**src/rtl/instr_fetch_if.sv**
```systemverilog
// Instruction-memory bus between the fetch stage and instruction memory.
//
// Signals:
//   imem_req   - fetch request, driven by the fetch stage
//   imem_addr  - word-aligned fetch address, driven by the fetch stage
//   imem_ack   - memory returns imem_rdata this cycle
//   imem_rdata - instruction word, valid while imem_ack is high
//
// Modports:
//   master - fetch stage side
//   slave  - instruction memory side
interface instr_fetch_if;
   logic        imem_req;
   logic [31:0] imem_addr;
   logic        imem_ack;
   logic [31:0] imem_rdata;

   modport master (
      output imem_req,
      output imem_addr,
      input  imem_ack,
      input  imem_rdata
   );

   modport slave (
      input  imem_req,
      input  imem_addr,
      output imem_ack,
      output imem_rdata
   );
endinterface

```
**src/rtl/instr_fetch.sv**
```systemverilog
// Instruction fetch stage of the MIPS core.
//
// Holds the program counter and fetches one instruction per step over a
// variable-latency memory handshake. The fetched word is held for decode and
// execute behind a valid/ready pair. When the instruction retires, the next PC
// is chosen from the decoder's Jump/Branch outputs and the ALU Zero flag.
//
// Parameters:
//   RESET_PC    - PC loaded on reset; bits [1:0] are forced to zero
//
// Ports:
//   clk         - sole clock, rising edge
//   reset       - synchronous, active-high reset
//   imem        - instruction-memory bus (master side)
//   instr       - held instruction word; instr[31:26] feeds the decoder
//   instr_valid - instr is valid for decode/execute
//   instr_ready - execute has completed instr; retire it
//   Branch      - branch indication from the decoder
//   Jump        - jump indication from the decoder
//   Zero        - zero flag from the ALU
//   pc          - address of the current or fetching instruction
//   pc_plus4    - pc + 4, combinational
//   retired     - count of retired instructions, wraps at 2^32
module instr_fetch #(
   parameter logic [31:0] RESET_PC = 32'h0000_0000
) (
   input  logic                 clk,
   input  logic                 reset,
   instr_fetch_if.master        imem,
   output logic [31:0]          instr,
   output logic                 instr_valid,
   input  logic                 instr_ready,
   input  logic                 Branch,
   input  logic                 Jump,
   input  logic                 Zero,
   output logic [31:0]          pc,
   output logic [31:0]          pc_plus4,
   output logic [31:0]          retired
);

   typedef enum logic {
      FETCH = 1'b0,
      HOLD  = 1'b1
   } state_t;

   localparam logic [31:0] RESET_PC_ALIGNED = {RESET_PC[31:2], 2'b00};

   state_t      state;
   state_t      state_next;
   logic [31:0] pc_next;
   logic [31:0] instr_next;
   logic [31:0] retired_next;
   logic [31:0] pc_target;
   logic [31:0] branch_offset;

   // State register. Reset on any state abandons an outstanding fetch: the
   // FSM restarts in FETCH at the reset PC, so an ack seen afterwards is
   // taken as the fetch of that address.
   always_ff @(posedge clk) begin
      if (reset) begin
         state   <= FETCH;
         pc      <= RESET_PC_ALIGNED;
         instr   <= 32'h0000_0000;
         retired <= 32'h0000_0000;
      end else begin
         state   <= state_next;
         pc      <= pc_next;
         instr   <= instr_next;
         retired <= retired_next;
      end
   end

   assign pc_plus4       = pc + 32'd4;
   assign imem.imem_addr = pc;

   // Sign-extended word offset of a conditional branch.
   assign branch_offset = {{14{instr[15]}}, instr[15:0], 2'b00};

   // Next-PC selection. Jump outranks a taken branch; every candidate is
   // word aligned because pc and both offsets have zero low bits.
   always_comb begin
      pc_target = pc_plus4;
      if (Jump) begin
         pc_target = {pc_plus4[31:28], instr[25:0], 2'b00};
      end else if (Branch && Zero) begin
         pc_target = pc_plus4 + branch_offset;
      end
   end

   // Next-state and output logic. The request is masked while reset is high
   // so memory never sees a fetch that is about to be abandoned.
   always_comb begin
      state_next    = state;
      pc_next       = pc;
      instr_next    = instr;
      retired_next  = retired;
      imem.imem_req = 1'b0;
      instr_valid   = 1'b0;
      case (state)
         FETCH: begin
            imem.imem_req = ~reset;
            if (imem.imem_ack) begin
               instr_next = imem.imem_rdata;
               state_next = HOLD;
            end
         end
         HOLD: begin
            instr_valid = 1'b1;
            if (instr_ready) begin
               pc_next      = pc_target;
               retired_next = retired + 32'd1;
               state_next   = FETCH;
            end
         end
         default: begin
            state_next = FETCH;
         end
      endcase
   end

endmodule

```
**src/flat_wrapper.sv**
```systemverilog
// flat-port wrapper written by rule: the top's interface ports become plain ports
module instr_fetch_flat 
#(
   parameter logic [31:0] RESET_PC = 32'h0000_0000
)
  (clk, reset, instr, instr_valid, instr_ready, Branch, Jump, Zero, pc, pc_plus4, retired, imem_imem_req, imem_imem_addr, imem_imem_ack, imem_imem_rdata);
  instr_fetch_if imem_i ();
  input  logic clk;
  input  logic reset;
  output logic [31:0] instr;
  output logic instr_valid;
  input  logic instr_ready;
  input  logic Branch;
  input  logic Jump;
  input  logic Zero;
  output logic [31:0] pc;
  output logic [31:0] pc_plus4;
  output logic [31:0] retired;
  output wire logic [$bits(imem_i.imem_req)-1:0] imem_imem_req;
  output wire logic [$bits(imem_i.imem_addr)-1:0] imem_imem_addr;
  input wire logic [$bits(imem_i.imem_ack)-1:0] imem_imem_ack;
  input wire logic [$bits(imem_i.imem_rdata)-1:0] imem_imem_rdata;
  assign imem_imem_req = imem_i.imem_req;
  assign imem_imem_addr = imem_i.imem_addr;
  assign imem_i.imem_ack = imem_imem_ack;
  assign imem_i.imem_rdata = imem_imem_rdata;
  instr_fetch #(.RESET_PC(RESET_PC)) u_core (.clk(clk), .reset(reset), .imem(imem_i), .instr(instr), .instr_valid(instr_valid), .instr_ready(instr_ready), .Branch(Branch), .Jump(Jump), .Zero(Zero), .pc(pc), .pc_plus4(pc_plus4), .retired(retired));
endmodule
```
**config.mk**
```make
export PLATFORM = asap7
export DESIGN_NAME = instr_fetch_flat
export DESIGN_NICKNAME = d
export VERILOG_FILES = /design/src/rtl/instr_fetch_if.sv /design/src/rtl/instr_fetch.sv /design/src/flat_wrapper.sv
export SDC_FILE = /design/constraint.sdc
export NUM_CORES = 1
export LEC_CHECK = 0
export BUFFER_PORTS_ARGS = -buffer_cell BUFx3_ASAP7_75t_R
export CELL_PAD_IN_SITES_DETAIL_PLACEMENT = 1
export CELL_PAD_IN_SITES_GLOBAL_PLACEMENT = 1
export CORE_MARGIN = 3
export CORE_UTILIZATION = 46
export CORNER = BC
export DETAILED_ROUTE_END_ITERATION = 8
export PLACE_DENSITY_LB_ADDON = 0.1
export SYNTH_ARGS = -nofsm -noshare
export SYNTH_HDL_FRONTEND = slang
export SYNTH_SLANG_ARGS = --single-unit
```
**constraint.sdc**
```tcl
# times in ps, capacitances in fF
create_clock -name clk -period 1233 [get_ports clk]
set_input_delay 61.65 -clock clk [delete_from_list [all_inputs] [get_ports clk]]
set_output_delay 61.65 -clock clk [all_outputs]
set_load 2 [all_outputs]
```
==> metrics, run 1 <==
placed wire-length estimate 2.93 mm; Root Buffer BUFx4; drt wl/cell 3.03 um; CP Data Required Time 1285 ps; Num Clock Sinks 95; GP Congestion 0.561; Cells after DPL 1,225; Seq cells post-synth 95; gr ovfl total 0; WHS Endpoint u_core.retired[26]$_SDFFE_PP0P_; Die H 21.9 um; area grow syn2layout 13.5%; Post-CTS Setup Bufs 0; startpoint types register; setup violators final 0; Yosys top cell by area DFFHQNx1; clock latency on the worst-skew pair 54 ps; vias in the first global route 8,988; YS warnings 1; Setup TNS 0 ps; Max-Cap Viols 0; Post-layout nets 1,163; CTS max path bufs 2; CP max stage delay 101 ps; TritonCTS clock tree built; CP top delay family simple AND/OR/NAND/NOR gates; Routed WL 3.77 mm; Total Die Area 479 um2; actual slew at the worst max-slew pin 236 ps; FF-to-FF Start u_core.imem.imem_addr[2]$_SDFFE_PP0P_; reg-to-reg critical path endpoint u_core.imem.imem_addr[28]$_SDFFE_PP0P_; Crit path buffers/inverters 1; routed vias/inst 7.95; most used flip-flop cell after synthesis DFFHQNx1; Initial Util 47.7%; Vias 9,866; Die W 21.9 um; iteration-0 DRC count of the detailed router 308; Post-Syn Area 116 um2; cts bufs inserted 9; Diodes inserted 0; post-synth top area share 23.8%; Cell Pwr Density 2300 mW/mm2; Peak supply drop 699 uV; DRT Pass-1 Iters 4; total power 0.000303 W; Hold Fails Final Rpt 0; detailed-route DRC error count 0; CP arrival 558 ps; hold buffers post-CTS 0; share of cells above drive strength 1 42.0%; Register-to-Register Path Depth 12; Worst Skew 6.90 ps; CP max FO 27; R2R Setup Slk 727 ps; row count 57; final period utilization 41.1%; Hold Path Class input pin to register; largest net degree at the start of global routing 82; min Tclk post-route 506 ps; Final Non-Filler Cells 1,241; Port Buffer Count 194; GRT Util Overall 9.09%; post-CTS sizing 0; hold path start reset; outcome finished, final reports clean; final slew viol count 0; first-pass GRT wire length 5.50 mm; Worst-path clk slew 29 ps; Ports 201; H-tree depth 3; Leakage 90.0 nW; Core Region 244 um2; Yosys cell types 48; Max Fclk 1980 MHz; Routed Antenna Nets 0; top cells by area, synth DFFHQNx1 24%, XNOR2x2 7.3%, NAND2x1 6.7%; Hold Path Depth 2; Rel. slew slack 26.3%; RSZ-0062 raised after global routing false; sequential element share of the synthesized area 23.8%; critical path class register to register; Avg Inst Size Synth 0.115 um2; cells after synthesis 1,008; Cell Chain, Critical Path OR5x1 -> OR3x1 -> OR4x1 -> OR3x1 -> XNOR2x2 -> INVx3 -> AND5x2 -> OA211x2 -> OA21x2 -> OR3x2 -> OR5x1 -> AND4x2; fraction of registers with async set/reset 0%; Slowest-stage cell, CP OR5x1; Crit. End Element register
## cells in the mapped netlist, types with 2 or more instances
| master | count |
|---|---|
| INVx1 | 127 |
| DFFHQNx1 | 95 |
| BUFx2 | 93 |
| NAND2x1 | 89 |
| OA211x2 | 60 |
| OR3x1 | 60 |
| XNOR2x2 | 53 |
| AO21x1 | 48 |
| OA21x2 | 48 |
| OR4x1 | 43 |
| AND3x1 | 42 |
| AND2x2 | 33 |
| OR2x2 | 27 |
| NOR2x1 | 25 |
| OAI21x1 | 21 |
| AND4x1 | 14 |
| AO221x1 | 14 |
| AOI21x1 | 14 |
| OR5x1 | 10 |
| AO22x1 | 9 |
| OA31x2 | 9 |
| AO32x1 | 8 |
| AOI211x1 | 8 |
| NOR3x1 | 7 |
| XOR2x2 | 5 |
| AO211x2 | 4 |
| INVx2 | 4 |
| OAI22x1 | 4 |
| AND5x1 | 3 |
| AOI22x1 | 3 |
| BUFx6f | 3 |
| MAJx2 | 3 |
| AO222x2 | 2 |
| AO31x2 | 2 |
| FAx1 | 2 |
| NAND3x1 | 2 |
| OA22x2 | 2 |
| OR3x2 | 2 |
## power by group
group | leakage (nW) | switching [W] | internal, W
clock | 1.43 | 0.0000529 | 0.0000241
combinational | 73.1 | 0.0000472 | 0.0000474
sequential | 15.5 | 0.00000911 | 0.000122
total | 90.0 | 0.000109 | 0.000194
## placed cells by master (no fill, tap or decap), drive strengths merged, types with 7 or more instances in the layout
cell,netlist,layout
OA21,48,48
OA211,60,60
XNOR2,54,54
AO21,48,48
AOI21,14,14
AO32,8,8
BUF,97,204
DFFHQN,95,95
OAI21,21,21
INV,133,137
OR2,27,27
AO22,9,9
AO221,14,14
OR5,10,10
OA31,9,9
OR4,43,43
NOR3,7,7
NOR2,25,25
AND2,33,33
NAND2,90,90
AND4,15,15
AND3,42,42
AOI211,8,8
OR3,62,62
## registers in the layout, indices dropped and copies added (netlist names)
name,flops
u_core.instr,32
u_core.retired,32
u_core.imem.imem_addr,30
u_core.state,1
## per-layer routing
layer	global-route usage, %	routed length, um	vias up
M7	0	0	-
M6	0	0	0
M5	2.43	161	0
M4	5.76	582	137
M3	16.6	1640	627
M2	19.8	1380	5402
M1	-	-	3700
## worst max-delay path by stage
stage,from,to,slack (ps),cells after the start
after detailed placement,u_core.imem.imem_addr[2]$_SDFFE_PP0P_,u_core.imem.imem_addr[28]$_SDFFE_PP0P_,738,12
after global placement,u_core.imem.imem_addr[2]$_SDFFE_PP0P_,u_core.imem.imem_addr[31]$_SDFFE_PP0P_,742,12
after CTS,u_core.imem.imem_addr[2]$_SDFFE_PP0P_,pc_plus4[26],735,7
final,u_core.imem.imem_addr[2]$_SDFFE_PP0P_,u_core.imem.imem_addr[28]$_SDFFE_PP0P_,727,12
after floorplan,u_core.imem.imem_addr[2]$_SDFFE_PP0P_,u_core.imem.imem_addr[11]$_SDFFE_PP0P_,814,15
after global routing,u_core.imem.imem_addr[2]$_SDFFE_PP0P_,u_core.imem.imem_addr[28]$_SDFFE_PP0P_,719,12
## cell families after synthesis
family	Yosys count	synth area share (%)
buffers and inverters	230	11.4
flip-flops	95	23.8
other	1	0.0377
adder cells (fa/ha/maj)	5	0.690
AO/OA/AOI/OAI	258	26.9
AND/OR/NAND/NOR	360	29.0
XOR/XNOR	59	8.16
## area by class of cell
type	count	area, um2
clock buffers	9	0.919
flip-flops and latches	95	27.7
clock inverters	7	1.43
well taps	114	3.32
tie cells	6	0.262
inverters	133	5.98
repair buffers	195	17.1
fillers	1832	112
multi-input cells	682	75.2
## through the flow
step                      util [%]  hold slack (ps)  area (um2)  worst slack, ps
after floorplan                  -             40.8         116              814
after global placement        53.2             44.4         130              742
after detailed placement      53.2             44.7         130              738
after CTS                     54.2             21.6         132              735
after global routing          54.2             20.5         132              719
final                         54.2             22.7         132              727
## worst reg2reg max path, stage by stage, from the launching register on
cell	delay, ps
DFFHQNx1	71
OR5x1	104
OR3x1	79
OR4x1	46
OR3x1	26
XNOR2x2	29
INVx3	15
AND5x2	26
OA211x2	22
OA21x2	13
OR3x2	28
OR5x1	34
AND4x2	14
Power figures use the tool's default switching activity.
==> inputs of run 2 (changes only) <==
Settings changed: ABC_AREA set to 1, CORE_UTILIZATION 46 to 43.
Clock period 1233 ps to 480 ps, I/O delays scaled along.
==> metrics, run 2 <==
outcome finished, final reports clean (unchanged); Diodes inserted 0 (unchanged); Ports 201 (unchanged); min Tclk post-route 375 ps (was 506 ps); DRT Pass-1 Iters 4 (unchanged); final period utilization 78.1% (was 41.1%); Max Fclk 2670 MHz (was 1980 MHz); Hold Path Class input pin to register (unchanged); startpoint types register (unchanged); Cell Chain, Critical Path NOR2x2 -> NAND2x2 -> NOR2x2 -> NAND2x2 -> NOR2x2 -> AO21x1 -> NAND2x2 -> NOR2x1 -> OAI21x1 -> INVx1 -> NAND3x2 -> NOR2x2 -> INVx2 -> AOI21x1 -> OAI21x1 -> AOI21x1 -> AOI21x1 (was OR5x1 -> OR3x1 -> OR4x1 -> OR3x1 -> XNOR2x2 -> INVx3 -> AND5x2 -> OA211x2 -> OA21x2 -> OR3x2 -> OR5x1 -> AND4x2); GP Congestion 0.580 (was 0.561); Yosys cell types 35 (was 48); Seq cells post-synth 95 (unchanged); gr ovfl total 0 (unchanged); Routed WL 3.79 mm (was 3.77 mm); sequential element share of the synthesized area 23.5% (was 23.8%); Initial Util 44.1% (was 47.7%); Setup TNS 0 ps (unchanged); row count 60 (was 57); cells after synthesis 1,071 (was 1,008); share of cells above drive strength 1 38.6% (was 42.0%); Post-Syn Area 118 um2 (was 116 um2); routed vias/inst 7.03 (was 7.95); cts bufs inserted 9 (unchanged); CP Data Required Time 522 ps (was 1285 ps); final slew viol count 0 (unchanged); worst slack at placement 106 ps (was 738 ps); area grow syn2layout 18.6% (was 13.5%); Rel. slew slack 30.5% (was 26.3%); vias in the first global route 9,157 (was 8,988); setup violators final 0 (unchanged); fraction of registers with async set/reset 0% (unchanged); iteration-0 DRC count of the detailed router 149 (was 308); Avg Inst Size Synth 0.110 um2 (was 0.115 um2); TritonCTS clock tree built (unchanged); Post-synth top cells 187 x INVx1, 128 x NAND2x1, 122 x NOR2x1, 95 x DFFHQNx1 (was 127 x INVx1, 95 x DFFHQNx1, 93 x BUFx2, 89 x NAND2x1); placement-stage cell area 134 um2 (was 130 um2); most common cell after layout, fill and taps aside BUFx3 (unchanged); clock latency on the worst-skew pair 52 ps (was 54 ps); Max-Cap Viols 0 (unchanged); Crit. End Element register (unchanged); most frequent cells in the layout 199 x BUFx3, 187 x INVx1, 127 x NAND2x1, 122 x NOR2x1, 95 x DFFHQNx1 (was 195 x BUFx3, 126 x INVx1, 95 x DFFHQNx1, 88 x NAND2x1); H-tree depth 3 (unchanged); Hold Fails Final Rpt 0 (unchanged); Root Buffer BUFx4 (unchanged); detailed-route DRC error count 0 (unchanged); CP max FO 7 (was 27); Yosys top cell by area DFFHQNx1 (unchanged); setup ws final 105 ps (was 727 ps); Peak supply drop 2610 uV (was 699 uV); largest net degree at the start of global routing 68 (was 82); Die W 22.6 um (was 21.9 um); XOR/XNOR share of the synthesized area 6.03% (was 8.16%); first-pass GRT wire length 5.48 mm (was 5.50 mm); Vias 9,809 (was 9,866); fin util 52.2% (was 54.2%); post-synthesis adder-cell area fraction 0.457% (was 0.690%); Hold Path Depth 3 (was 2); Num Clock Sinks 95 (unchanged); Post-layout nets 1,312 (was 1,163); critical path class register to register (unchanged); Design Area, Final 140 um2 (was 132 um2); area of the multi-input gates 76.6 um2 (was 75.2 um2); RSZ-0062 raised after global routing false (unchanged); Register Area 27.7 um2 (unchanged); Die H 22.6 um (was 21.9 um); Simple-Gate Fraction of Synth Area 31.1% (was 29.0%); Crit path top cell by count NOR2x2; Slowest-stage cell, CP DFFHQNx1 (was OR5x1); CP max stage delay 62 ps (was 101 ps); drt wl/cell 2.71 um (was 3.03 um); Routed Antenna Nets 0 (unchanged); most used flip-flop cell after synthesis DFFHQNx1 (unchanged); Leakage 95.1 nW (was 90.0 nW); most frequent cell after synthesis INVx1 (unchanged); CTS max path bufs 2 (unchanged); GRT Util Overall 8.73% (was 9.09%); CP arrival 417 ps (was 558 ps); Cell Pwr Density 5270 mW/mm2 (was 2300 mW/mm2); actual slew at the worst max-slew pin 223 ps (was 236 ps); Worst Skew 5.68 ps (was 6.90 ps); Total Die Area 509 um2 (was 479 um2); YS warnings 1 (unchanged); Core Region 268 um2 (was 244 um2); combinational family with the most area after synthesis simple AND/OR/NAND/NOR gates (unchanged); Compound-Gate Fraction of Synth Area 27.3% (was 26.9%); fill count 2,092 (was 1,832); placed wire-length estimate 3.11 mm (was 2.93 mm); Worst-path clk slew 25 ps (was 29 ps); Port Buffer Count 194 (unchanged); top cells by area, synth DFFHQNx1 23%, NAND2x1 9.5%, NOR2x1 9.0% (was DFFHQNx1 24%, XNOR2x2 7.3%, NAND2x1 6.7%); post-synth top area share 23.5% (was 23.8%); Register-to-Register Path Depth 17 (was 12)
-- run 2: layout make-up --
type	instances	share of cell area (%)
multi-input combinational	713	54.7
sequential	95	19.8
timing repair buffer	252	15.2
inverter	194	6.14
tap	120	2.50
clock buffer	10	0.740
clock inverter	6	0.667
tie	6	0.188
-- run 2: critical path, delay by kind of cell (launching register included) --
kind                   cells  cell delay (ps)
buffers and inverters      2               28
AND/OR/NAND/NOR            9              178
flip-flops                 1               62
AO/OA/AOI/OAI              6               91
-- run 2: stage by stage --
stage               total power, W  hold WS [ps]  cells
CTS                       0.000741         0.187   1394
floorplan                 0.000492          29.2   1076
global route              0.000760         0.248   1396
global placement          0.000547          39.8   1327
detailed placement        0.000548          40.2   1327
finish                    0.000737          1.92   1396
-- run 2: cells by family after synthesis --
kind of cell	count (synthesis)
other	1
flip-flops	95
AO/OA/AOI/OAI	289
buffers and inverters	262
adder cells (fa/ha/maj)	3
XOR/XNOR	44
AND/OR/NAND/NOR	377
-- run 2: where the power goes --
| part | internal, W | switching (W) |
|---|---|---|
| Sequential | 0.000312 | 0.0000152 |
| Clock | 0.0000636 | 0.000128 |
| Combinational | 0.0000990 | 0.000119 |
| Total | 0.000475 | 0.000262 |
-- run 2: per-layer routing --
metal  up-vias  GRT usage [%]  routed length, um
M1        3764              -                  -
M2        5333           17.7               1350
M3         576           16.9               1720
M4         136           5.45                525
M5           0           2.56                198
M6           0              0                  0
M7           -              0                  0
-- run 2: timing repair --
item,4_1_cts,5_1_grt
setup buffers,0,0
hold endpoints to repair,38,2
resized for setup,0,0
hold buffers,51,2
-- run 2: final timing paths --
kind                                          from                                      to  slack (ps)
max reg2reg  u_core.imem.imem_addr[2]$_SDFFE_PP0P_  u_core.imem.imem_addr[31]$_SDFFE_PP0P_         105
min reg2reg         u_core.retired[1]$_SDFFE_PP0P_          u_core.retired[1]$_SDFFE_PP0P_          41
max          u_core.imem.imem_addr[2]$_SDFFE_PP0P_  u_core.imem.imem_addr[31]$_SDFFE_PP0P_         105
min                            imem_imem_rdata[30]           u_core.instr[30]$_SDFFE_PP0P_           2
